<file path="src/rtl/wave_packetizer_if.sv">
// Byte-stream interface between the packetizer and the UDP TX stage.
// master drives data, valid and the sop/eop markers; slave returns ready.
interface wave_packetizer_if;
    logic [7:0] tx_data;
    logic       tx_valid;
    logic       tx_ready;
    logic       tx_sop;
    logic       tx_eop;

    modport master (output tx_data, tx_valid, tx_sop, tx_eop, input tx_ready);
    modport slave  (input tx_data, tx_valid, tx_sop, tx_eop, output tx_ready);
endinterface

</file>
<file path="src/rtl/wave_packetizer.sv">
// Walks the ADC handler's waveform buffer and emits header + big-endian samples as a byte stream.
// Optional trailer checksum is built when WAVE_PKT_CHECKSUM_EN is defined.
module wave_packetizer #(
    parameter int          MAX_SAMPLES = 1000,
    parameter int          RD_LAT      = 2,
    parameter logic [15:0] MAGIC       = 16'hA55A
) (
    input  logic                      sys_clk,
    input  logic                      reset_n,
    input  logic                      start,
    input  logic [15:0]               num_samples,
    output logic [15:0]               sample_num,
    input  logic [15:0]               wave_sample,
    wave_packetizer_if.master         tx,
    output logic                      busy,
    output logic                      done
);

`ifdef WAVE_PKT_CHECKSUM_EN
    typedef enum logic [2:0] {IDLE, HDR, ADDR, WAIT, S_HI, S_LO, TRL, FIN} state_t;
    localparam state_t AFTER = TRL;
    localparam logic   CK_EN = 1'b1;
`else
    typedef enum logic [2:0] {IDLE, HDR, ADDR, WAIT, S_HI, S_LO, FIN} state_t;
    localparam state_t AFTER = FIN;
    localparam logic   CK_EN = 1'b0;
`endif

    localparam logic [15:0] MAX_CNT = 16'(MAX_SAMPLES);
    localparam logic [3:0]  RD_W    = 4'(RD_LAT);

    state_t      state, nxt;
    logic [2:0]  bidx;
    logic [15:0] idx, cnt, seq, hold;
    logic [3:0]  wcnt;
    logic        last;
`ifdef WAVE_PKT_CHECKSUM_EN
    logic [15:0] sum;
`endif

    assign last = (idx == cnt - 16'd1);

    always_ff @(posedge sys_clk or negedge reset_n) begin
        if (!reset_n) state <= IDLE;
        else          state <= nxt;
    end

    always_comb begin
        nxt         = state;
        tx.tx_valid = 1'b0;
        tx.tx_data  = 8'h00;
        tx.tx_sop   = 1'b0;
        tx.tx_eop   = 1'b0;
        busy        = 1'b1;
        done        = 1'b0;
        case (state)
            IDLE: begin
                busy = 1'b0;
                if (start) nxt = HDR;
            end
            HDR: begin
                tx.tx_valid = 1'b1;
                case (bidx)
                    3'd0:    tx.tx_data = MAGIC[15:8];
                    3'd1:    tx.tx_data = MAGIC[7:0];
                    3'd2:    tx.tx_data = seq[15:8];
                    3'd3:    tx.tx_data = seq[7:0];
                    3'd4:    tx.tx_data = cnt[15:8];
                    default: tx.tx_data = cnt[7:0];
                endcase
                tx.tx_sop = (bidx == 3'd0);
                tx.tx_eop = (bidx == 3'd5) && (cnt == 16'd0) && !CK_EN;
                if (tx.tx_ready && bidx == 3'd5) nxt = (cnt == 16'd0) ? AFTER : ADDR;
            end
            ADDR: nxt = WAIT;
            WAIT: if (wcnt == RD_W) nxt = S_HI;
            S_HI: begin
                tx.tx_valid = 1'b1;
                tx.tx_data  = hold[15:8];
                if (tx.tx_ready) nxt = S_LO;
            end
            S_LO: begin
                tx.tx_valid = 1'b1;
                tx.tx_data  = hold[7:0];
                tx.tx_eop   = last && !CK_EN;
                if (tx.tx_ready) nxt = last ? AFTER : ADDR;
            end
`ifdef WAVE_PKT_CHECKSUM_EN
            TRL: begin
                tx.tx_valid = 1'b1;
                tx.tx_data  = bidx[0] ? sum[7:0] : sum[15:8];
                tx.tx_eop   = bidx[0];
                if (tx.tx_ready && bidx[0]) nxt = FIN;
            end
`endif
            FIN: begin
                busy = 1'b0;
                done = 1'b1;
                nxt  = IDLE;
            end
            default: nxt = IDLE;
        endcase
    end

    always_ff @(posedge sys_clk or negedge reset_n) begin
        if (!reset_n) begin
            bidx       <= '0;
            idx        <= '0;
            cnt        <= '0;
            seq        <= '0;
            hold       <= '0;
            wcnt       <= '0;
            sample_num <= '0;
`ifdef WAVE_PKT_CHECKSUM_EN
            sum        <= '0;
`endif
        end else begin
            case (state)
                IDLE: if (start) begin
                    cnt  <= (num_samples > MAX_CNT) ? MAX_CNT : num_samples;
                    bidx <= '0;
`ifdef WAVE_PKT_CHECKSUM_EN
                    sum  <= '0;
`endif
                end
                HDR: if (tx.tx_ready) begin
                    if (bidx == 3'd5) begin
                        bidx <= '0;
                        idx  <= '0;
                    end else begin
                        bidx <= bidx + 3'd1;
                    end
                end
                ADDR: begin
                    sample_num <= idx;
                    wcnt       <= '0;
                end
                // The handler's read path needs RD_LAT edges after sample_num moves.
                WAIT: begin
                    wcnt <= wcnt + 4'd1;
                    if (wcnt == RD_W) begin
                        hold <= wave_sample;
`ifdef WAVE_PKT_CHECKSUM_EN
                        sum  <= sum + wave_sample;
`endif
                    end
                end
                S_LO: if (tx.tx_ready && !last) idx <= idx + 16'd1;
`ifdef WAVE_PKT_CHECKSUM_EN
                TRL: if (tx.tx_ready) bidx <= bidx + 3'd1;
`endif
                FIN: seq <= seq + 16'd1;
                default: ;
            endcase
        end
    end

endmodule

</file>
<file path="src/flat_wrapper.sv">
// flat-port wrapper written by rule: the top's interface ports become plain ports
module wave_packetizer_flat 
#(
    parameter int          MAX_SAMPLES = 1000,
    parameter int          RD_LAT      = 2,
    parameter logic [15:0] MAGIC       = 16'hA55A
)
  (sys_clk, reset_n, start, num_samples, sample_num, wave_sample, busy, done, tx_tx_data, tx_tx_valid, tx_tx_sop, tx_tx_eop, tx_tx_ready);
  wave_packetizer_if tx_i ();
  input  logic sys_clk;
  input  logic reset_n;
  input  logic start;
  input  logic [15:0] num_samples;
  output logic [15:0] sample_num;
  input  logic [15:0] wave_sample;
  output logic busy;
  output logic done;
  output wire logic [$bits(tx_i.tx_data)-1:0] tx_tx_data;
  output wire logic [$bits(tx_i.tx_valid)-1:0] tx_tx_valid;
  output wire logic [$bits(tx_i.tx_sop)-1:0] tx_tx_sop;
  output wire logic [$bits(tx_i.tx_eop)-1:0] tx_tx_eop;
  input wire logic [$bits(tx_i.tx_ready)-1:0] tx_tx_ready;
  assign tx_tx_data = tx_i.tx_data;
  assign tx_tx_valid = tx_i.tx_valid;
  assign tx_tx_sop = tx_i.tx_sop;
  assign tx_tx_eop = tx_i.tx_eop;
  assign tx_i.tx_ready = tx_tx_ready;
  wave_packetizer #(.MAX_SAMPLES(MAX_SAMPLES), .RD_LAT(RD_LAT), .MAGIC(MAGIC)) u_core (.sys_clk(sys_clk), .reset_n(reset_n), .start(start), .num_samples(num_samples), .sample_num(sample_num), .wave_sample(wave_sample), .tx(tx_i), .busy(busy), .done(done));
endmodule
</file>
<file path="config.mk">
export PLATFORM = ihp-sg13g2
export DESIGN_NAME = wave_packetizer_flat
export DESIGN_NICKNAME = d
export VERILOG_FILES = /design/src/rtl/wave_packetizer_if.sv /design/src/rtl/wave_packetizer.sv /design/src/flat_wrapper.sv
export SDC_FILE = /design/constraint.sdc
export NUM_CORES = 1
export LEC_CHECK = 0
export ABC_CLOCK_PERIOD_IN_PS = 2540
export BUFFER_PORTS_ARGS = -buffer_cell sg13g2_buf_2
export CORE_ASPECT_RATIO = 1.4
export CORE_MARGIN = 20
export CORE_UTILIZATION = 43
export CTS_BUF_LIST = sg13g2_buf_8
export DETAILED_ROUTE_END_ITERATION = 12
export PLACE_DENSITY = 0.69
export SYNTH_ARGS = -nofsm -noshare
export SYNTH_HDL_FRONTEND = slang
export SYNTH_SLANG_ARGS = --single-unit
</file>
<file path="constraint.sdc">
create_clock -name sys_clk -period 2.54 [get_ports sys_clk]
set_input_delay 0.127 -clock sys_clk [delete_from_list [all_inputs] [get_ports sys_clk]]
set_output_delay 0.127 -clock sys_clk [all_outputs]
set_load 0.05 [all_outputs]
</file>
<file path="ihp-sg13g2_excerpts/config.mk">
# Excerpt of ihp-sg13g2/config.mk
# The design's config.mk overrides what is set with ?=.
export DONT_USE_CELLS += \
sg13g2_lgcp_1 \
sg13g2_sighold \
sg13g2_slgcp_1 \
sg13g2_dfrbp_2
export IO_PLACER_V ?= Metal2
export IO_PLACER_H ?= Metal3
export CORE_MARGIN ?= 17.5
export PLACE_DENSITY ?= 0.65
export MIN_ROUTING_LAYER    ?= Metal2
export MAX_ROUTING_LAYER    ?= Metal5
</file>
<file path="ihp-sg13g2_excerpts/tech.lef">
# Excerpt of ihp-sg13g2/lef/sg13g2_tech.lef
LAYER Metal1
  TYPE ROUTING ;
  DIRECTION HORIZONTAL ;
  PITCH 0.42 ;
  WIDTH 0.16 ;
END Metal1
LAYER Metal2
  TYPE ROUTING ;
  DIRECTION VERTICAL ;
  PITCH 0.48 ;
  WIDTH 0.20 ;
END Metal2
LAYER Metal3
  TYPE ROUTING ;
  DIRECTION HORIZONTAL ;
  PITCH 0.42 ;
  WIDTH 0.20 ;
END Metal3
LAYER Metal4
  TYPE ROUTING ;
  DIRECTION VERTICAL ;
  PITCH 0.48 ;
  WIDTH 0.20 ;
END Metal4
LAYER Metal5
  TYPE ROUTING ;
  DIRECTION HORIZONTAL ;
  PITCH 0.42 ;
  WIDTH 0.20 ;
END Metal5
# Excerpt of ihp-sg13g2/lef/sg13g2_stdcell.lef
SITE CoreSite
  CLASS CORE ;
  SIZE 0.48 BY 3.78 ;
END CoreSite
</file>
<file path="ihp-sg13g2_excerpts/setRC.tcl">
# Excerpt of ihp-sg13g2/setRC.tcl
# Resistance in kohm and capacitance in pF, per um of wire. Final timing uses extracted values instead.
set_layer_rc -layer Metal2 -resistance 2.53519E-03 -capacitance 1.69121E-04
set_layer_rc -layer Metal3 -resistance 1.54329E-03 -capacitance 1.82832E-04
set_layer_rc -layer Metal4 -resistance 6.31424E-04 -capacitance 1.66454E-04
set_layer_rc -layer Metal5 -resistance 6.84051E-04 -capacitance 8.57431E-05
set_wire_rc -signal -resistance 2.07259E-03 -capacitance 1.73072E-04
set_wire_rc -clock -resistance 2.48603E-03 -capacitance 1.44812E-04
</file>
<file path="ihp-sg13g2_excerpts/cells.lib">
/* Parts of the Liberty data used for synthesis and timing (excerpt, values as in the source). It
   holds, for a selection of cell families, the type with the most total area after synthesis of the
   first run. It also covers part of the worst setup path after synthesis of the first run. Some of
   that path's arcs have their delay table, in full. The other tables are samples, cut to their
   first index points. Everything else is left out. */
/* ihp-sg13g2/lib/sg13g2_stdcell_typ_1p20V_25C.lib */
library (sg13g2_stdcell_typ_1p20V_25C) {
  delay_model : table_lookup;
  capacitive_load_unit (1,pf);
  leakage_power_unit : "1pW";
  time_unit : "1ns";
  voltage_unit : "1V";
  input_threshold_pct_fall : 50;
  input_threshold_pct_rise : 50;
  nom_temperature : 25;
  nom_voltage : 1.2;
  output_threshold_pct_fall : 50;
  output_threshold_pct_rise : 50;
  slew_lower_threshold_pct_fall : 20;
  slew_lower_threshold_pct_rise : 20;
  slew_upper_threshold_pct_fall : 80;
  slew_upper_threshold_pct_rise : 80;
  operating_conditions (sg13g2_stdcell_typ_1p20V_25C) {
    process : 1;
    temperature : 25;
    voltage : 1.2;
  }
  power_lut_template (POWER_7x7ds1) {
    variable_1 : input_transition_time;
    variable_2 : total_output_net_capacitance;
  }
  lu_table_template (TIMING_DELAY_7x7ds1) {
    variable_1 : input_net_transition;
    variable_2 : total_output_net_capacitance;
  }
  power_lut_template (passive_POWER_7x1ds1) {
    variable_1 : input_transition_time;
  }
  cell (sg13g2_buf_8) {
    area : 23.5872;
    pin (X) {
      direction : "output";
      function : "A";
      timing () {
        related_pin : "A";
        timing_sense : positive_unate;
        timing_type : combinational;
        cell_fall (TIMING_DELAY_7x7ds1) {
          index_1 ("0.0186, 0.0966, 0.174, 0.3294, 0.6408, 1.263, 2.5074");
          index_2 ("0.001, 0.1872, 0.312, 0.5184, 0.864, 1.44, 2.4");
          values ( \
            "0.0630408, 0.128584, 0.164302, 0.222447, 0.319423, 0.480942, 0.749679", \
            "0.100198, 0.166951, 0.202729, 0.260967, 0.357986, 0.519298, 0.787991", \
            "0.124937, 0.193854, 0.229647, 0.287936, 0.384826, 0.546217, 0.814808", \
            "0.160674, 0.234479, 0.270332, 0.328381, 0.425315, 0.58644, 0.855168", \
            "0.209615, 0.292884, 0.329405, 0.386781, 0.483137, 0.643491, 0.912004", \
            "0.270826, 0.368124, 0.405768, 0.465241, 0.5607, 0.720198, 0.98756", \
            "0.347584, 0.465706, 0.509064, 0.569767, 0.666411, 0.82741, 1.09411" \
          );
        }
      }
    }
    pin (A) {
      direction : "input";
      capacitance : 0.00856578;
      rise_capacitance : 0.00870885;
      fall_capacitance : 0.00842272;
    }
  }
  cell (sg13g2_dfrbpq_1) {
    area : 48.9888;
    cell_leakage_power : 510.516;
    pin (Q) {
      direction : "output";
      function : "IQ";
    }
    pin (CLK) {
      direction : "input";
      capacitance : 0.00276968;
      rise_capacitance : 0.00296935;
      fall_capacitance : 0.00253673;
      internal_power () {
        rise_power (passive_POWER_7x1ds1) {
          index_1 ("0.0186, 0.0966");
          values ( \
            "0.0110468, 0.0106605" \
          );
        }
      }
    }
    pin (D) {
      direction : "input";
      capacitance : 0.00141962;
      rise_capacitance : 0.00140953;
      fall_capacitance : 0.00142972;
    }
    pin (RESET_B) {
      direction : "input";
      capacitance : 0.00508666;
      rise_capacitance : 0.00509659;
      fall_capacitance : 0.00507838;
    }
    ff (IQ,IQN) {
      clear : "RESET_B'";
      clocked_on : "CLK";
      next_state : "D";
    }
  }
  cell (sg13g2_mux2_1) {
    area : 18.144;
    cell_leakage_power : 246.339;
    pin (X) {
      direction : "output";
      function : "(!S*A0)+(S*A1)";
      internal_power () {
        related_pin : "S";
        rise_power (POWER_7x7ds1) {
          index_1 ("0.0186, 0.0966");
          index_2 ("0.001, 0.0234, 0.039");
          values ( \
            "0.00907677, 0.00945737, 0.00948487", \
            "0.00898543, 0.00934673, 0.00940513" \
          );
        }
      }
    }
    pin (A0) {
      direction : "input";
      capacitance : 0.00278055;
      rise_capacitance : 0.00282301;
      fall_capacitance : 0.00273808;
    }
    pin (A1) {
      direction : "input";
      capacitance : 0.00288461;
      rise_capacitance : 0.0029269;
      fall_capacitance : 0.00284232;
    }
    pin (S) {
      direction : "input";
      capacitance : 0.00505031;
      rise_capacitance : 0.00509659;
      fall_capacitance : 0.00500403;
    }
  }
  cell (sg13g2_nand2_1) {
    area : 7.2576;
    cell_leakage_power : 81.2456;
    pin (Y) {
      direction : "output";
      function : "!(A*B)";
    }
    pin (A) {
      direction : "input";
      capacitance : 0.00288593;
      rise_capacitance : 0.00292764;
      fall_capacitance : 0.00284422;
    }
    pin (B) {
      direction : "input";
      capacitance : 0.00297812;
      rise_capacitance : 0.00309603;
      fall_capacitance : 0.0028602;
    }
  }
  cell (sg13g2_nor3_2) {
    area : 16.3296;
    pin (Y) {
      direction : "output";
      function : "!(A+B+C)";
      timing () {
        related_pin : "A";
        timing_sense : negative_unate;
        timing_type : combinational;
        cell_rise (TIMING_DELAY_7x7ds1) {
          index_1 ("0.0186, 0.0966, 0.174, 0.3294, 0.6408, 1.263, 2.5074");
          index_2 ("0.001, 0.0468, 0.078, 0.1296, 0.216, 0.36, 0.6");
          values ( \
            "0.0698204, 0.274513, 0.411829, 0.638429, 1.01783, 1.65016, 2.70379", \
            "0.0948904, 0.301871, 0.439684, 0.66699, 1.04692, 1.67923, 2.73304", \
            "0.109775, 0.323608, 0.461461, 0.688967, 1.06903, 1.70201, 2.75691", \
            "0.128533, 0.362803, 0.502901, 0.731004, 1.11134, 1.74478, 2.79978", \
            "0.149125, 0.428172, 0.57874, 0.814054, 1.19694, 1.83053, 2.88534", \
            "0.168562, 0.527175, 0.698296, 0.957682, 1.35908, 2.00138, 3.05584", \
            "0.199321, 0.666973, 0.881741, 1.18385, 1.63132, 2.31513, 3.39595" \
          );
        }
      }
    }
    pin (A) {
      direction : "input";
      capacitance : 0.00575969;
      rise_capacitance : 0.00569391;
      fall_capacitance : 0.00582547;
    }
    pin (B) {
      direction : "input";
      capacitance : 0.0057518;
      rise_capacitance : 0.00575015;
      fall_capacitance : 0.00575344;
    }
    pin (C) {
      direction : "input";
      capacitance : 0.00557185;
      rise_capacitance : 0.00574315;
      fall_capacitance : 0.00540054;
    }
  }
  cell (sg13g2_o21ai_1) {
    area : 9.072;
    cell_leakage_power : 126.64;
    pin (Y) {
      direction : "output";
      function : "!((A1+A2)*B1)";
    }
    pin (A1) {
      direction : "input";
      capacitance : 0.00337155;
      rise_capacitance : 0.00346418;
      fall_capacitance : 0.00327892;
    }
    pin (A2) {
      direction : "input";
      capacitance : 0.0033406;
      rise_capacitance : 0.00352754;
      fall_capacitance : 0.00315366;
    }
    pin (B1) {
      direction : "input";
      capacitance : 0.00320963;
      rise_capacitance : 0.00329962;
      fall_capacitance : 0.00311964;
    }
  }
}
</file>
Word-level counts from Yosys, hierarchy flattened. Cells that the tools add are included.

Flip-flop bits (word level): 90. Bits of input ports: 36. Output and inout port bits: 29. Word-level logic and storage cells: 77.

Add/sub/neg operators: 5. Magnitude comparators: 1. Eq/ne operators: 21. Muxes and demuxes: 25. Reduce and logical (&&, ||, !) cells: 17.

Operator list (number): $mux W16 (4); $pmux W8 S5 (1); $add A16 B1 Y16 const B (2); $pmux W16 S2 (1); $mux W3 (10); $pmux W8 S3 (1); $pmux W3 S6 (1); $eq A16 B16 Y1 (1); $gt A16 B10 Y1 const B (1); $logic_not A16 Y1 (1); $sub A16 B1 Y16 const B (1); $eq A3 B3 Y1 const B (5); $eq A3 B2 Y1 const B (4); $ne A2 B1 Y1 const B (4); $ne A2 B2 Y1 const B (4); $pmux W4 S2 (1); $eq A3 B1 Y1 const B (2); $logic_not A3 Y1 (2); $pmux W3 S2 (1); $reduce_bool A2 Y1 (3); $reduce_and A5 Y1 (1); $add A4 B1 Y4 const B (1); $eq A4 B2 Y1 const B (1); $mux W1 (4); 9 further kinds (12).

Longest topological paths before layout. Gate-level depths: netlist of the first run.

Depth in word-level cells: 6. Mapped depth: 12. Mapped depth without buffers: 7.

Worst setup path after synthesis of the first run. OpenSTA, ideal clock, no wires.

Kind: register to output. Start: register u_core.cnt[1]. End: output port tx_tx_eop. Arrival: 1610 ps. Data required time: 2413 ps. Slack: 803 ps. Stages on the path, launching flop included: 10. Buffers on the path: 3. Cell sequence: dfrbpq_1 buf_8 nor4_2 and3_1 mux2_1 or4_1 nor3_2 buf_8 buf_4 nand2b_1.

Cells in the longest elaborated chain, start to end: 3. Elaborated cells between the ends (all ways): 5. Classes of those cells: add/sub (1); eq/ne (1); mux (1); reduce/logical (2).

Ends and longest elaborated chain: from (decl) (line wave_packetizer.sv:34) `logic [15:0] idx, cnt, seq, hold;`; from (signal assigned) (line wave_packetizer.sv:120) `cnt <= (num_samples > MAX_CNT) ? MAX_CNT : num_samples;`; $sub A16 B1 Y16 / $logic_not A16 Y1 (equally long branches) (line wave_packetizer.sv:41, wave_packetizer.sv:72); $eq A16 B16 Y1 / $logic_and A1 B1 Y1 (equally long branches) (line wave_packetizer.sv:41, wave_packetizer.sv:72); $pmux W1 S2 (*) (line wave_packetizer.sv:56) `case (state)`; to (decl) (line flat_wrapper.sv:21) `output wire logic [$bits(tx_i.tx_eop)-1:0] tx_tx_eop;`.

Every way passes the cells marked *; elsewhere a longest branch is shown, timed or not.

Final worst setup path of the first run.
Start: register u_core.cnt[5]. End: output port tx_tx_eop.

The elaborated chain is that of the path after synthesis.

Cells and area after synthesis of the first run, for the excerpt's cell types.
Instances and area: dfrbpq_1 (number 84, area 4115.1 µm²); mux2_1 (number 45, area 816.5 µm²); o21ai_1 (number 56, area 508.0 µm²); nand2_1 (number 38, area 275.8 µm²); buf_8 (number 3, area 70.8 µm²); nor3_2 (number 2, area 32.7 µm²); other types (28) (number 282, area 2720.9 µm²); total (number 510, area 8539.7 µm²).

Cell delays on the worst setup path before layout of the first run. OpenSTA, ideal clock, no wires.

Kind: register to output. Launch clock arrival: 0.0000 ns.

Arc by arc: dfrbpq_1 (timing arc CLK -> Q, transitions rise -> fall, input transition 0.0000 ns, fanout 1, load capacitance 0.0084 pF, cell delay 0.1635 ns, arrival at the output 0.1635 ns); buf_8 (timing arc A -> X, transitions fall -> fall, input transition 0.0358 ns, fanout 7, load capacitance 0.0247 pF, cell delay 0.0796 ns, arrival at the output 0.2431 ns); nor4_2 (timing arc C -> Y, transitions fall -> rise, input transition 0.0254 ns, fanout 9, load capacitance 0.0302 pF, cell delay 0.2690 ns, arrival at the output 0.5121 ns); and3_1 (timing arc A -> X, transitions rise -> rise, input transition 0.3092 ns, fanout 3, load capacitance 0.0117 pF, cell delay 0.2122 ns, arrival at the output 0.7243 ns); mux2_1 (timing arc S -> X, transitions rise -> fall, input transition 0.0720 ns, fanout 1, load capacitance 0.0024 pF, cell delay 0.1656 ns, arrival at the output 0.8899 ns); or4_1 (timing arc C -> X, transitions fall -> fall, input transition 0.0342 ns, fanout 1, load capacitance 0.0058 pF, cell delay 0.1901 ns, arrival at the output 1.0800 ns); nor3_2 (timing arc A -> Y, transitions fall -> rise, input transition 0.0511 ns, fanout 1, load capacitance 0.0087 pF, cell delay 0.1149 ns, arrival at the output 1.1949 ns); buf_8 (timing arc A -> X, transitions rise -> rise, input transition 0.0988 ns, fanout 9, load capacitance 0.0296 pF, cell delay 0.1058 ns, arrival at the output 1.3006 ns); buf_4 (timing arc A -> X, transitions rise -> rise, input transition 0.0317 ns, fanout 10, load capacitance 0.0330 pF, cell delay 0.1040 ns, arrival at the output 1.4047 ns); nand2b_1 (timing arc A_N -> Y, transitions rise -> rise, input transition 0.0499 ns, fanout 1, load capacitance 0.0500 pF, cell delay 0.2055 ns, arrival at the output 1.6102 ns).

Arrival: 1.6102 ns. Data required time: 2.4130 ns. Slack: 0.8028 ns.

==> summary.txt, run 1 <==
Yosys
  – Post-synthesis compound-gate area fraction: approximately an eighth
  – Avg Cell Area, Syn: 16.7 um^2
  – Ys Warns: 1
  – Post-synthesis xor/xnor area fraction: 3.74%
  – Top cells by area, synth: dfrbpq_1, mux2_1, o21ai_1
  – Simple-Gate Fraction of Synth Area: 18.7%
  – Netlist Area Pre-Place: 8540 um^2
  – Top-area cell type share of the netlist area: approximately half
  – Synth unique cells: 34
  – Seq/Total Area, Yosys: roughly half
  – Top cell type by total area after synthesis: dfrbpq_1
  – Mapped Nets: ~550
  – Syn Inst Count: 510
  – Number of synthesized register bits: 84
  – Mux share of post-synthesis cell area: under 10%
  – Largest family of logic cells by synthesized area: simple AND/OR/NAND/NOR gates

Placed design
  – DP HPWL: roughly 13 mm
  – Post-Place Worst Slack: approximately 0.63 ns
  – PortBufs: 64
  – Post-DP Area: approximately 9000 um^2
  – Global placement routability congestion: between 0.5 and 0.6

Critical path
  – Reg2reg end: u_core.idx[14]$_DFFE_PN0P_
  – R2R setup slack: 0.60 ns
  – Slowest-stage cell, CP: nor3_1
  – Crit path cell chain: nor3_1 > and3_1 > mux2_1 > or4_1 > nor3_2 > buf_1 > nand2b_1 > buf_2
  – Buf/Inv on CP: 2
  – Startpoint types: register
  – Critical setup path kind: reg -> out
  – Worst R2R Start: u_core.cnt[5]$_DFFE_PN0P_
  – Crit path DAT: about 2.0 ns
  – Crit path from: u_core.cnt[5]$_DFFE_PN0P_
  – Crit path required time: 2.41 ns
  – CP endpoint kind: primary output
  – Reg2Reg Depth: 9
  – Crit-path max cell delay: around 0.26 ns
  – CP Max Fanout: 8
  – CP delay by family, top: simple AND/OR/NAND/NOR gates

Clock network
  – Number of H-tree levels: 4
  – Clk slew on worst S/H paths: 0.03 ns
  – Setup Buffers After CTS: 0
  – Clock latency on the worst-skew pair: 0.23 ns
  – Clock Tree Root: buf_8
  – CTS Sinks: between 80 and 90
  – Cts hold-fix bufs: 0
  – Number of gates resized after CTS: 0
  – Total CTS buffers: 17
  – CTS tree: done
  – CTS Buffer Depth: 2

Flow run
  – Max-cap violations: 0

Min path
  – WHS Endpoint: u_core.cnt[3]$_DFFE_PN0P_
  – Worst Hold Depth: 3
  – Min-delay src: num_samples[3]
  – Hold Path Class: in -> reg

Power
  – Lkg Pwr: 0.661 uW
  – Worst VDD drop: between 4 and 5 mV
  – Power, Total: ~4200 uW
  – Power Density: between 400 and 500 nW/um^2

Global route
  – Grt ovf: 0
  – Vias in the first global route: 3870
  – Initial antenna violation count: 0
  – First-pass GRT wire length: around 26 mm
  – GRT Overall Usage: roughly 6.8%
  – Pin count of the biggest net entering global routing: 17

STA
  – RSZ-0062 raised after global routing: no
  – Setup_tns: 0 ns
  – Worst Max-Slew Pin Slew: slightly below 0.4 ns
  – Fin. max-slew vios: 0
  – Crit path time final: around 2.1 ns
  – WHS: between 0.07 and 0.08 ns
  – Clock skew: around 0.0054 ns
  – PnR worst setup slack: ~0.46 ns
  – Max Clk Rate: 0.482 GHz
  – Final Hold Viols: 0
  – Slew headroom: between 80% and 90%
  – Setup violators final: 0
  – Period utilization: 81.7%
  – Max-fanout violation count: 1

Cells and area
  – Sequential cell area: 4120 um^2
  – Diode count: 0
  – # nets final: around 630
  – Area of the multi-input gates: approximately 3800 um^2
  – Share of cells above drive strength 1: between 10% and 20%
  – Cell area after layout: approximately 9500 um^2
  – Fillers: 1115
  – Synth-to-Final Area Change: 10.9%
  – Most common cell after layout, fill and taps aside: dfrbpq_1
  – Most frequent cells in the layout: dfrbpq_1, buf_2, o21ai_1

Detailed routing
  – WL final: roughly 16 mm
  – Final ANT Viol Nets: 0
  – Metal4 routed wirelength: between 700 and 800 um
  – Routed length on Metal3: between 6 and 7 mm
  – Via-to-Cell Ratio: approximately 6.5
  – Initial DRC count: about 260
  – Vias after detailed routing: 3919
  – Drt drc: 0
  – Routed length per placed instance: roughly 27 um
  – Drt first pass iters: 5
  – DRT Metal2 WL: 8.59 mm

Floorplanning
  – Core area: about 19000 um^2
  – N_taps: 0
  – Die Footprint: between 30000 and 40000 um^2
  – Io pins: 65
  – Rows: between 40 and 50
  – Die height: about 210 um
  – Chip Width: around 160 um
  – Initial Util: between 40% and 50%

Outcome
  – Failing checks: max-fanout violations
  – Outcome: finished, violations left
[routing by layer]
metal / track usage (%) / vias up / share of wire, %
Metal5: 0 / - / 0
Metal1: - / 2011 / -
Metal3: 9.97 / 136 / 41
Metal2: 18.4 / 1772 / 54
Metal4: 0.141 / 0 / 4.8
[how the worst max path moves through the flow]
stage	to	slack, ns	cells after the start
floorplan	tx_tx_eop	0.80	9
detailed placement	u_core.idx[14]$_DFFE_PN0P_	0.63	9
CTS	tx_tx_eop	0.45	8
global placement	u_core.idx[14]$_DFFE_PN0P_	0.73	9
finish	tx_tx_eop	0.46	8
global route	tx_tx_eop	0.34	8
[final cells by class]
type / instances / area share, %
Clock buffer: 17 / 4.23
Multi-Input combinational cell: 350 / 40.4
Sequential cell: 84 / 43.4
Clock inverter: 12 / 0.690
Timing Repair Buffer: 104 / 9.19
Inverter: 35 / 2.01
[Yosys cell counts]
| cell type | count |
|---|---|
| a21o_1 | 7 |
| a21oi_1 | 21 |
| a21oi_2 | 1 |
| a221oi_1 | 6 |
| a22oi_1 | 19 |
| and2_1 | 11 |
| and3_1 | 5 |
| and4_1 | 1 |
| buf_1 | 32 |
| buf_16 | 1 |
| buf_2 | 3 |
| buf_4 | 2 |
| buf_8 | 3 |
| dfrbpq_1 | 84 |
| inv_1 | 35 |
| mux2_1 | 45 |
| nand2_1 | 38 |
| nand2b_1 | 14 |
| nand3_1 | 20 |
| nand3b_1 | 4 |
| nand4_1 | 7 |
| nor2_1 | 23 |
| nor2b_1 | 9 |
| nor2b_2 | 1 |
| nor3_1 | 18 |
| nor3_2 | 2 |
| nor4_1 | 7 |
| nor4_2 | 2 |
| o21ai_1 | 56 |
| or2_1 | 3 |
| or3_1 | 6 |
| or4_1 | 2 |
| xnor2_1 | 14 |
| xor2_1 | 8 |
[where the power goes]
| group | switching, uW | internal (uW) |
|---|---|---|
| Clock | 343 | 501 |
| Combinational | 760 | 442 |
| Sequential | 121 | 2060 |
| Total | 1220 | 3000 |
[stage by stage]
stage | util, % | std cells
2_1_floorplan | - | 510
3_3_place_gp | 46.7 | 573
3_5_place_dp | 46.7 | 573
4_1_cts | 49.2 | 602
5_1_grt | 49.2 | 602
6_report | 49.2 | 602
[worst register-to-register path, stage delays in order, from the launching register on]
cell	delay, ns
dfrbpq_1	0.21
nor3_1	0.26
and3_1	0.24
mux2_1	0.18
or4_1	0.20
nor3_2	0.15
buf_1	0.19
buf_1	0.21
nor2_1	0.10
a21oi_1	0.07
[state kept, by name, summed over array words and instances (netlist names)]
name,count
u_core.idx,16
u_core.bidx,3
u_core.cnt,10
u_core.state,3
u_core.wcnt,4
u_core.sample_num,16
u_core.seq,16
u_core.hold,16
[cell families after synthesis]
family / count (synthesis)
multiplexers: 45
flip-flops: 84
AND/OR/NAND/NOR: 173
AO/OA/AOI/OAI: 110
XOR/XNOR: 22
buffers and inverters: 76
(Power assumes the default switching activity.)
==> run 2, diff against run 1 <==
- ABC_AREA: unset -> 1
- ABC_CLOCK_PERIOD_IN_PS: 2540 -> 1900
- PLACE_DENSITY: 0.69 -> 0.72
- clock period: 2.54 -> 1.9 ns (I/O delays scaled with it)
==> summary.txt, run 2 <==
STA
  – Worst Max-Slew Pin Slew: 0.469 ns (was 0.386 ns)
  – WHS: 0.0533 ns (was 0.0794 ns)
  – Clock skew: 0.00334 ns (was 0.00535 ns)
  – Fin. max-slew vios: 0 (unchanged)
  – Max-fanout violation count: 1 (unchanged)
  – Period utilization: around 94%
  – Max Clk Rate: between 0.5 and 0.6 GHz
  – Setup violators final: 0 (unchanged)
  – Final Hold Viols: 0 (unchanged)
  – Slew headroom: 81.3% (was 84.6%)
  – Setup_tns: 0 ns (unchanged)
  – Crit path time final: ~1.8 ns

Global route
  – First-pass GRT wire length: 24.3 mm (was 25.5 mm)
  – Grt ovf: 0 (unchanged)
  – Pin count of the biggest net entering global routing: 17 (unchanged)
  – Vias in the first global route: 3747 (was 3870)
  – Initial antenna violation count: 0 (unchanged)
  – GRT Overall Usage: 6.67% (was 6.84%)

Placed design
  – DP HPWL: 12.8 mm (about the same)
  – PortBufs: 64 (unchanged)
  – Global placement routability congestion: 0.558 (was 0.548)

Critical path
  – Buf/Inv on CP: 2 (unchanged)
  – Critical setup path kind: reg -> out (unchanged)
  – CP endpoint kind: primary output (unchanged)
  – Crit path cell chain: nor2_2 > nand3_1 > nor3_2 > nand4_1 > buf_2 > nand2b_2 > o21ai_1 > nand3_1 > o21ai_1 > buf_4 (was nor3_1 > and3_1 > mux2_1 > or4_1 > nor3_2 > buf_1 > nand2b_1 > buf_2)
  – Slowest-stage cell, CP: dfrbpq_2 (was nor3_1)
  – Crit path required time: 1.80 ns (was 2.41 ns)
  – CP Max Fanout: 5 (was 8)
  – CP delay by family, top: simple AND/OR/NAND/NOR gates (unchanged)
  – Crit path depth: 10 (was 8)
  – Reg2Reg Depth: 12 (was 9)
  – Crit-path max cell delay: 0.20 ns (was 0.26 ns)
  – Crit path DAT: 1.70 ns (was 1.95 ns)
  – Startpoint types: register (unchanged)

Clock network
  – Cts hold-fix bufs: 0 (unchanged)
  – Number of H-tree levels: 4 (unchanged)
  – CTS tree: done (unchanged)
  – Total CTS buffers: 17 (unchanged)
  – CTS Sinks: 84 (unchanged)
  – Clock Tree Root: buf_8 (unchanged)
  – CTS Buffer Depth: 2 (unchanged)
  – Clk slew on worst S/H paths: 0.03 ns (about the same)
  – Clock latency on the worst-skew pair: 0.23 ns (about the same)

Power
  – Lkg Pwr: 0.608 uW (was 0.661 uW)
  – Sequential Power Share: 52.2% (was 51.6%)
  – Power, Total: 6110 uW (was 4230 uW)
  – Clock Power Share: 18.6% (was 20.0%)
  – Worst VDD drop: 6.19 mV (was 4.97 mV)
  – Net switching power: 1870 uW (was 1220 uW)
  – Sw frac: 30.7% (was 29.0%)
  – Power Density: 641 nW/um^2 (was 446 nW/um^2)
  – Comb power frac: 29.2% (was 28.4%)
  – Int Pwr: 4230 uW (was 3000 uW)

Yosys
  – Netlist Area Pre-Place: 8340 um^2 (was 8540 um^2)
  – Dominant synthesized flop cell: dfrbpq_1 (unchanged)
  – Top cells by area, synth: dfrbpq_1, nand2_1, nor2_1 (was dfrbpq_1, mux2_1, o21ai_1)
  – Top cell type by total area after synthesis: dfrbpq_1 (unchanged)
  – Synth unique cells: 34 (unchanged)
  – Top-count cell post-synth: dfrbpq_1 (unchanged)
  – Syn Inst Count: 540 (was 510)
  – Post-synth top cells: dfrbpq_1, nand2_1, inv_1, nor2_1, nand3_1 (was dfrbpq_1, o21ai_1, mux2_1, nand2_1, inv_1)
  – Seq/Total Area, Yosys: 49.3% (was 48.2%)
  – Mapped Nets: 576 (was 546)
  – Ys Warns: 1 (unchanged)
  – Avg Cell Area, Syn: 15.4 um^2 (was 16.7 um^2)
  – Number of synthesized register bits: 84 (unchanged)
  – Top-area cell type share of the netlist area: 49.3% (was 48.2%)

Min path
  – Hold Path Class: in -> reg (unchanged)
  – Worst Hold Depth: 3 (unchanged)

Floorplanning
  – Chip Width: 158 um (was 159 um)
  – Io pins: 65 (unchanged)
  – N_taps: 0 (unchanged)
  – Die height: 205 um (was 207 um)
  – Die Footprint: 32300 um^2 (was 32900 um^2)
  – Initial Util: 44.9% (was 44.3%)
  – Rows: 42 (was 43)
  – Core area: 18600 um^2 (was 19300 um^2)

Detailed routing
  – Top Layer Used: Metal5 (was Metal4)
  – DRT Metal2 WL: 8.52 mm (was 8.59 mm)
  – Drt first pass iters: 4 (was 5)
  – Routed length per placed instance: 24.3 um (was 26.5 um)
  – Via-to-Cell Ratio: 5.96 (was 6.51)
  – WL final: 15.9 mm (was 16.0 mm)
  – Drt drc: 0 (unchanged)
  – Final ANT Viol Nets: 0 (unchanged)
  – Initial DRC count: 205 (was 259)
  – Metal4 routed wirelength: 535 um (was 762 um)
  – Vias after detailed routing: 3904 (was 3919)
  – Routed length on Metal3: 6.83 mm (was 6.62 mm)

Cells and area
  – # nets final: 681 (was 628)
  – Diode count: 0 (unchanged)
  – Final core utilization: 51.2% (was 49.2%)
  – Most frequent cells in the layout: nand2_1, dfrbpq_1, inv_1 (was dfrbpq_1, buf_2, o21ai_1)
  – Synth-to-Final Area Change: 14.1% (was 10.9%)
  – Most common cell after layout, fill and taps aside: nand2_1 (was dfrbpq_1)
  – Share of cells above drive strength 1: 20.0% (was 14.5%)

Outcome
  – Outcome: finished, violations left (unchanged)
  – Failing checks: max-fanout violations (unchanged)

Flow run
  – Max-cap violations: 0 (unchanged)
## run 2: changes by cell type after synthesis, moves of 21 or more
cell,before,now
nand2_1,38,81
nor2_1,23,55
o21ai_1,56,22
inv_1,35,56
nand2_2,0,25
nand3_1,20,42
mux2_1,45,21
## run 2: layer usage
metal / GRT usage [%] / vias to the layer above
Metal1: - / 2076
Metal2: 16.9 / 1746
Metal3: 10.2 / 80
Metal4: 0.236 / 2
Metal5: 0 / -
## run 2: stage by stage
step | area [um^2] | instances | worst slack [ns]
2_1_floorplan | 8340 | 540 | 0.309
3_3_place_gp | 8990 | 620 | 0.185
3_5_place_dp | 8990 | 620 | 0.117
4_1_cts | 9470 | 650 | 0.0546
5_1_grt | 9520 | 655 | -0.0439
6_report | 9520 | 655 | 0.109
## run 2: cell families (layout without fill, tap and decap cells)
group	count (synthesis)	count (layout)	synth area share (%)
xor gates and xnor gates	22	22	3.83
AOI/OAI and AO/OA	74	74	8.89
buffers and inverters	82	197	6.94
DFF	84	84	49.3
and+or+nand+nor	257	257	26.4
muxes	21	21	4.57
## run 2: area by class of cell
class	count	area [um^2]
Timing Repair Buffer	109	949
Clock inverter	12	65.3
Fill cell	1093	9070
Sequential cell	84	4120
Clock buffer	17	401
Inverter	59	334
Multi-Input combinational cell	374	3650
## run 2: worst min-delay path, delay by kind of cell
family          cells  cell delay (ns)
simple gates        1             0.05
compound gates      1             0.04
buf+inv             1             0.06
## run 2: worst paths after layout
path,startpoint,to,slack (ns)
worst min register to register,u_core.wcnt[3]$_DFFE_PN0P_,u_core.wcnt[3]$_DFFE_PN0P_,0.30
worst min-delay path,num_samples[4],u_core.cnt[4]$_DFFE_PN0P_,0.05
min in group asynchronous,reset_n,u_core.hold[0]$_DFFE_PN0P_,0.07
max in group asynchronous,reset_n,u_core.cnt[2]$_DFFE_PN0P_,1.23
worst max register to register,u_core.cnt[1]$_DFFE_PN0P_,u_core.idx[15]$_DFFE_PN0P_,0.13
worst max-delay path,u_core.cnt[1]$_DFFE_PN0P_,tx_tx_eop,0.11
## run 2: power by group through the flow
stage	logic, uW	clock network [uW]	registers (uW)
final	1780	1140	3190
after global routing	1920	1220	3230
after CTS	1790	1160	3190
after detailed placement	1780	0	3210
after global placement	1750	0	3200
after floorplan	1110	0	3320
## run 2: timing repair
| item | in CTS | in global routing |
|---|---|---|
| pin swaps | 1 | 5 |
| setup buffers | 1 | 5 |
| setup endpoints to repair | 1 | 17 |
| gates resized for setup | 0 | 7 |
==> run 3, diff against run 2 <==
- GPL_ROUTABILITY_DRIVEN: unset -> 0
- GPL_TIMING_DRIVEN: unset -> 0
==> summary.txt, run 3 (synthesis gave the netlist of run 2 again) <==
STA
  – WHS: 0.0589 ns (was 0.0533 ns)
  – Worst Max-Slew Pin Slew: 0.409 ns (was 0.469 ns)
  – Max-fanout violation count: 1 (unchanged)
  – RSZ-0062 raised after global routing: yes
  – Setup violators final: 0 (unchanged)
  – Final Hold Viols: 0 (unchanged)
  – Crit path time final: 1.88 ns (was 1.79 ns)
  – Slew headroom: 83.7% (was 81.3%)
  – Setup_tns: 0 ns (unchanged)
  – Max Clk Rate: 0.533 GHz (was 0.558 GHz)
  – Fin. max-slew vios: 0 (unchanged)
  – Clock skew: 0.00299 ns (was 0.00334 ns)
  – Period utilization: 98.7% (was 94.2%)

Cells and area
  – Final non-filler cell total: 677 (was 655)
  – Synth-to-Final Area Change: 18.1% (was 14.1%)
  – # nets final: 703 (was 681)
  – Cell area after layout: 9850 um^2 (was 9520 um^2)
  – Most frequent cells in the layout: dfrbpq_1, nand2_1, buf_2 (was nand2_1, dfrbpq_1, inv_1)
  – Share of cells above drive strength 1: 22.9% (was 20.0%)
  – Most common cell after layout, fill and taps aside: dfrbpq_1 (was nand2_1)
  – Diode count: 0 (unchanged)

Global route
  – Grt ovf: 0 (unchanged)
  – Initial antenna violation count: 0 (unchanged)
  – Vias in the first global route: 4016 (was 3747)
  – First-pass GRT wire length: 26.3 mm (was 24.3 mm)
  – Pin count of the biggest net entering global routing: 17 (unchanged)
  – GRT Overall Usage: 7.27% (was 6.67%)

Clock network
  – Cts hold-fix bufs: 0 (unchanged)
  – CTS Buffer Depth: 2 (unchanged)
  – CTS tree: done (unchanged)
  – Number of H-tree levels: 4 (unchanged)
  – CTS Sinks: 84 (unchanged)
  – Total CTS buffers: 17 (unchanged)
  – Clock Tree Root: buf_8 (unchanged)
  – Clock latency on the worst-skew pair: 0.23 ns (about the same)
  – Clk slew on worst S/H paths: 0.03 ns (about the same)

Power
  – Power Density: 631 nW/um^2 (was 641 nW/um^2)
  – Power, Total: 6220 uW (was 6110 uW)
  – Worst VDD drop: 13.6 mV (was 6.19 mV)
  – Lkg Pwr: 0.602 uW (was 0.608 uW)

Floorplanning
  – Initial Util: 44.9% (unchanged)
  – Die height: 205 um (unchanged)
  – Rows: 42 (unchanged)
  – Die Footprint: 32300 um^2 (unchanged)
  – Chip Width: 158 um (unchanged)
  – N_taps: 0 (unchanged)
  – Core area: 18600 um^2 (unchanged)
  – Io pins: 65 (unchanged)

Critical path
  – Crit path required time: 1.80 ns (about the same)
  – CP Max Fanout: 3 (was 5)
  – CP endpoint kind: primary output (unchanged)
  – Critical setup path kind: reg -> out (unchanged)
  – Crit path DAT: 1.78 ns (was 1.70 ns)
  – Startpoint types: register (unchanged)

Placed design
  – PortBufs: 64 (unchanged)
  – Post-DP Area: 9130 um^2 (was 8990 um^2)
  – DP HPWL: 13.4 mm (was 12.8 mm)
  – Placed insts: 632 (was 620)

Detailed routing
  – WL final: 17.1 mm (was 15.9 mm)
  – Via-to-Cell Ratio: 6.12 (was 5.96)
  – Routed length per placed instance: 25.2 um (was 24.3 um)
  – Final ANT Viol Nets: 0 (unchanged)
  – Drt first pass iters: 5 (was 4)
  – Vias after detailed routing: 4144 (was 3904)
  – Drt drc: 0 (unchanged)
  – Initial DRC count: 300 (was 205)

Min path
  – Hold Path Class: in -> reg (unchanged)

Outcome
  – Failing checks: max-fanout violations (unchanged)
  – Outcome: finished, violations left (unchanged)

Flow run
  – Max-cap violations: 0 (unchanged)
==> run 3: changes by cell type in the layout (fill, tap and decap cells not counted), moves of 2 or more <==
cell,previous run,this run
nand2_2,25,30
buf_8,19,21
buf_2,65,67
nand2_1,81,76
nor2_1,55,52
nor2_2,3,6
buf_4,1,9
buf_1,41,50
==> run 3: power by group <==
group	switching, uW	internal [uW]
combinational	1270	636
clock	485	670
sequential	167	2980
total	1920	4290
==> run 3: timing repair <==
item | CTS | global route
gates resized for setup | 24 | 12
setup buffers | 13 | 6
pin swaps | 4 | 8
endpoints found under the setup margin | 18 | 10
==> run 3: worst max-delay path, stage by stage, from the launching register on <==
cell      delay [ns]
dfrbpq_2        0.20
nor2_2          0.06
nand3_1         0.09
buf_4           0.10
nor3_2          0.09
nand4_1         0.15
buf_2           0.13
nand2_2         0.04
nand2_2         0.05
nand2_2         0.03
nor2b_2         0.10
nand3_1         0.11
buf_8           0.11
buf_16          0.07
o21ai_1         0.06
buf_4           0.17
==> run 3: metal layers <==
metal	GRT usage (%)	wire length, um
Metal2	18.6	8900
Metal3	11.1	7380
Metal4	0.194	795
Metal5	0	6
==> run 3: worst paths after layout <==
path,start,end,slack [ns],depth (start not counted)
max,u_core.cnt[0]$_DFFE_PN0P_,tx_tx_eop,0.02,15
min,wave_sample[8],u_core.hold[8]$_DFFE_PN0P_,0.06,2
max reg2reg,u_core.cnt[0]$_DFFE_PN0P_,u_core.idx[15]$_DFFE_PN0P_,0.09,19
min reg2reg,u_core.wcnt[3]$_DFFE_PN0P_,u_core.wcnt[3]$_DFFE_PN0P_,0.29,1
max in group asynchronous,reset_n,u_core.cnt[8]$_DFFE_PN0P_,1.13,4
min in group asynchronous,reset_n,u_core.seq[14]$_DFFE_PN0P_,0.39,3
==> run 3: cell type report <==
| type | instances | area (um^2) |
|---|---|---|
| fillers | 1060 | 8750 |
| flip-flops and latches | 84 | 4120 |
| multi-input cells | 374 | 3680 |
| repair buffers | 109 | 965 |
| clock buffers | 17 | 401 |
| inverters | 59 | 336 |
| plain buffers | 22 | 276 |
| clock inverters | 12 | 65.3 |
==> run 3: stage by stage <==
stage	setup slack [ns]	util [%]
after floorplan	0.309	-
after global placement	0.0322	48.0
after detailed placement	-0.365	49.1
after CTS	-0.110	52.9
after global routing	-0.0937	53.0
final	0.0244	53.0
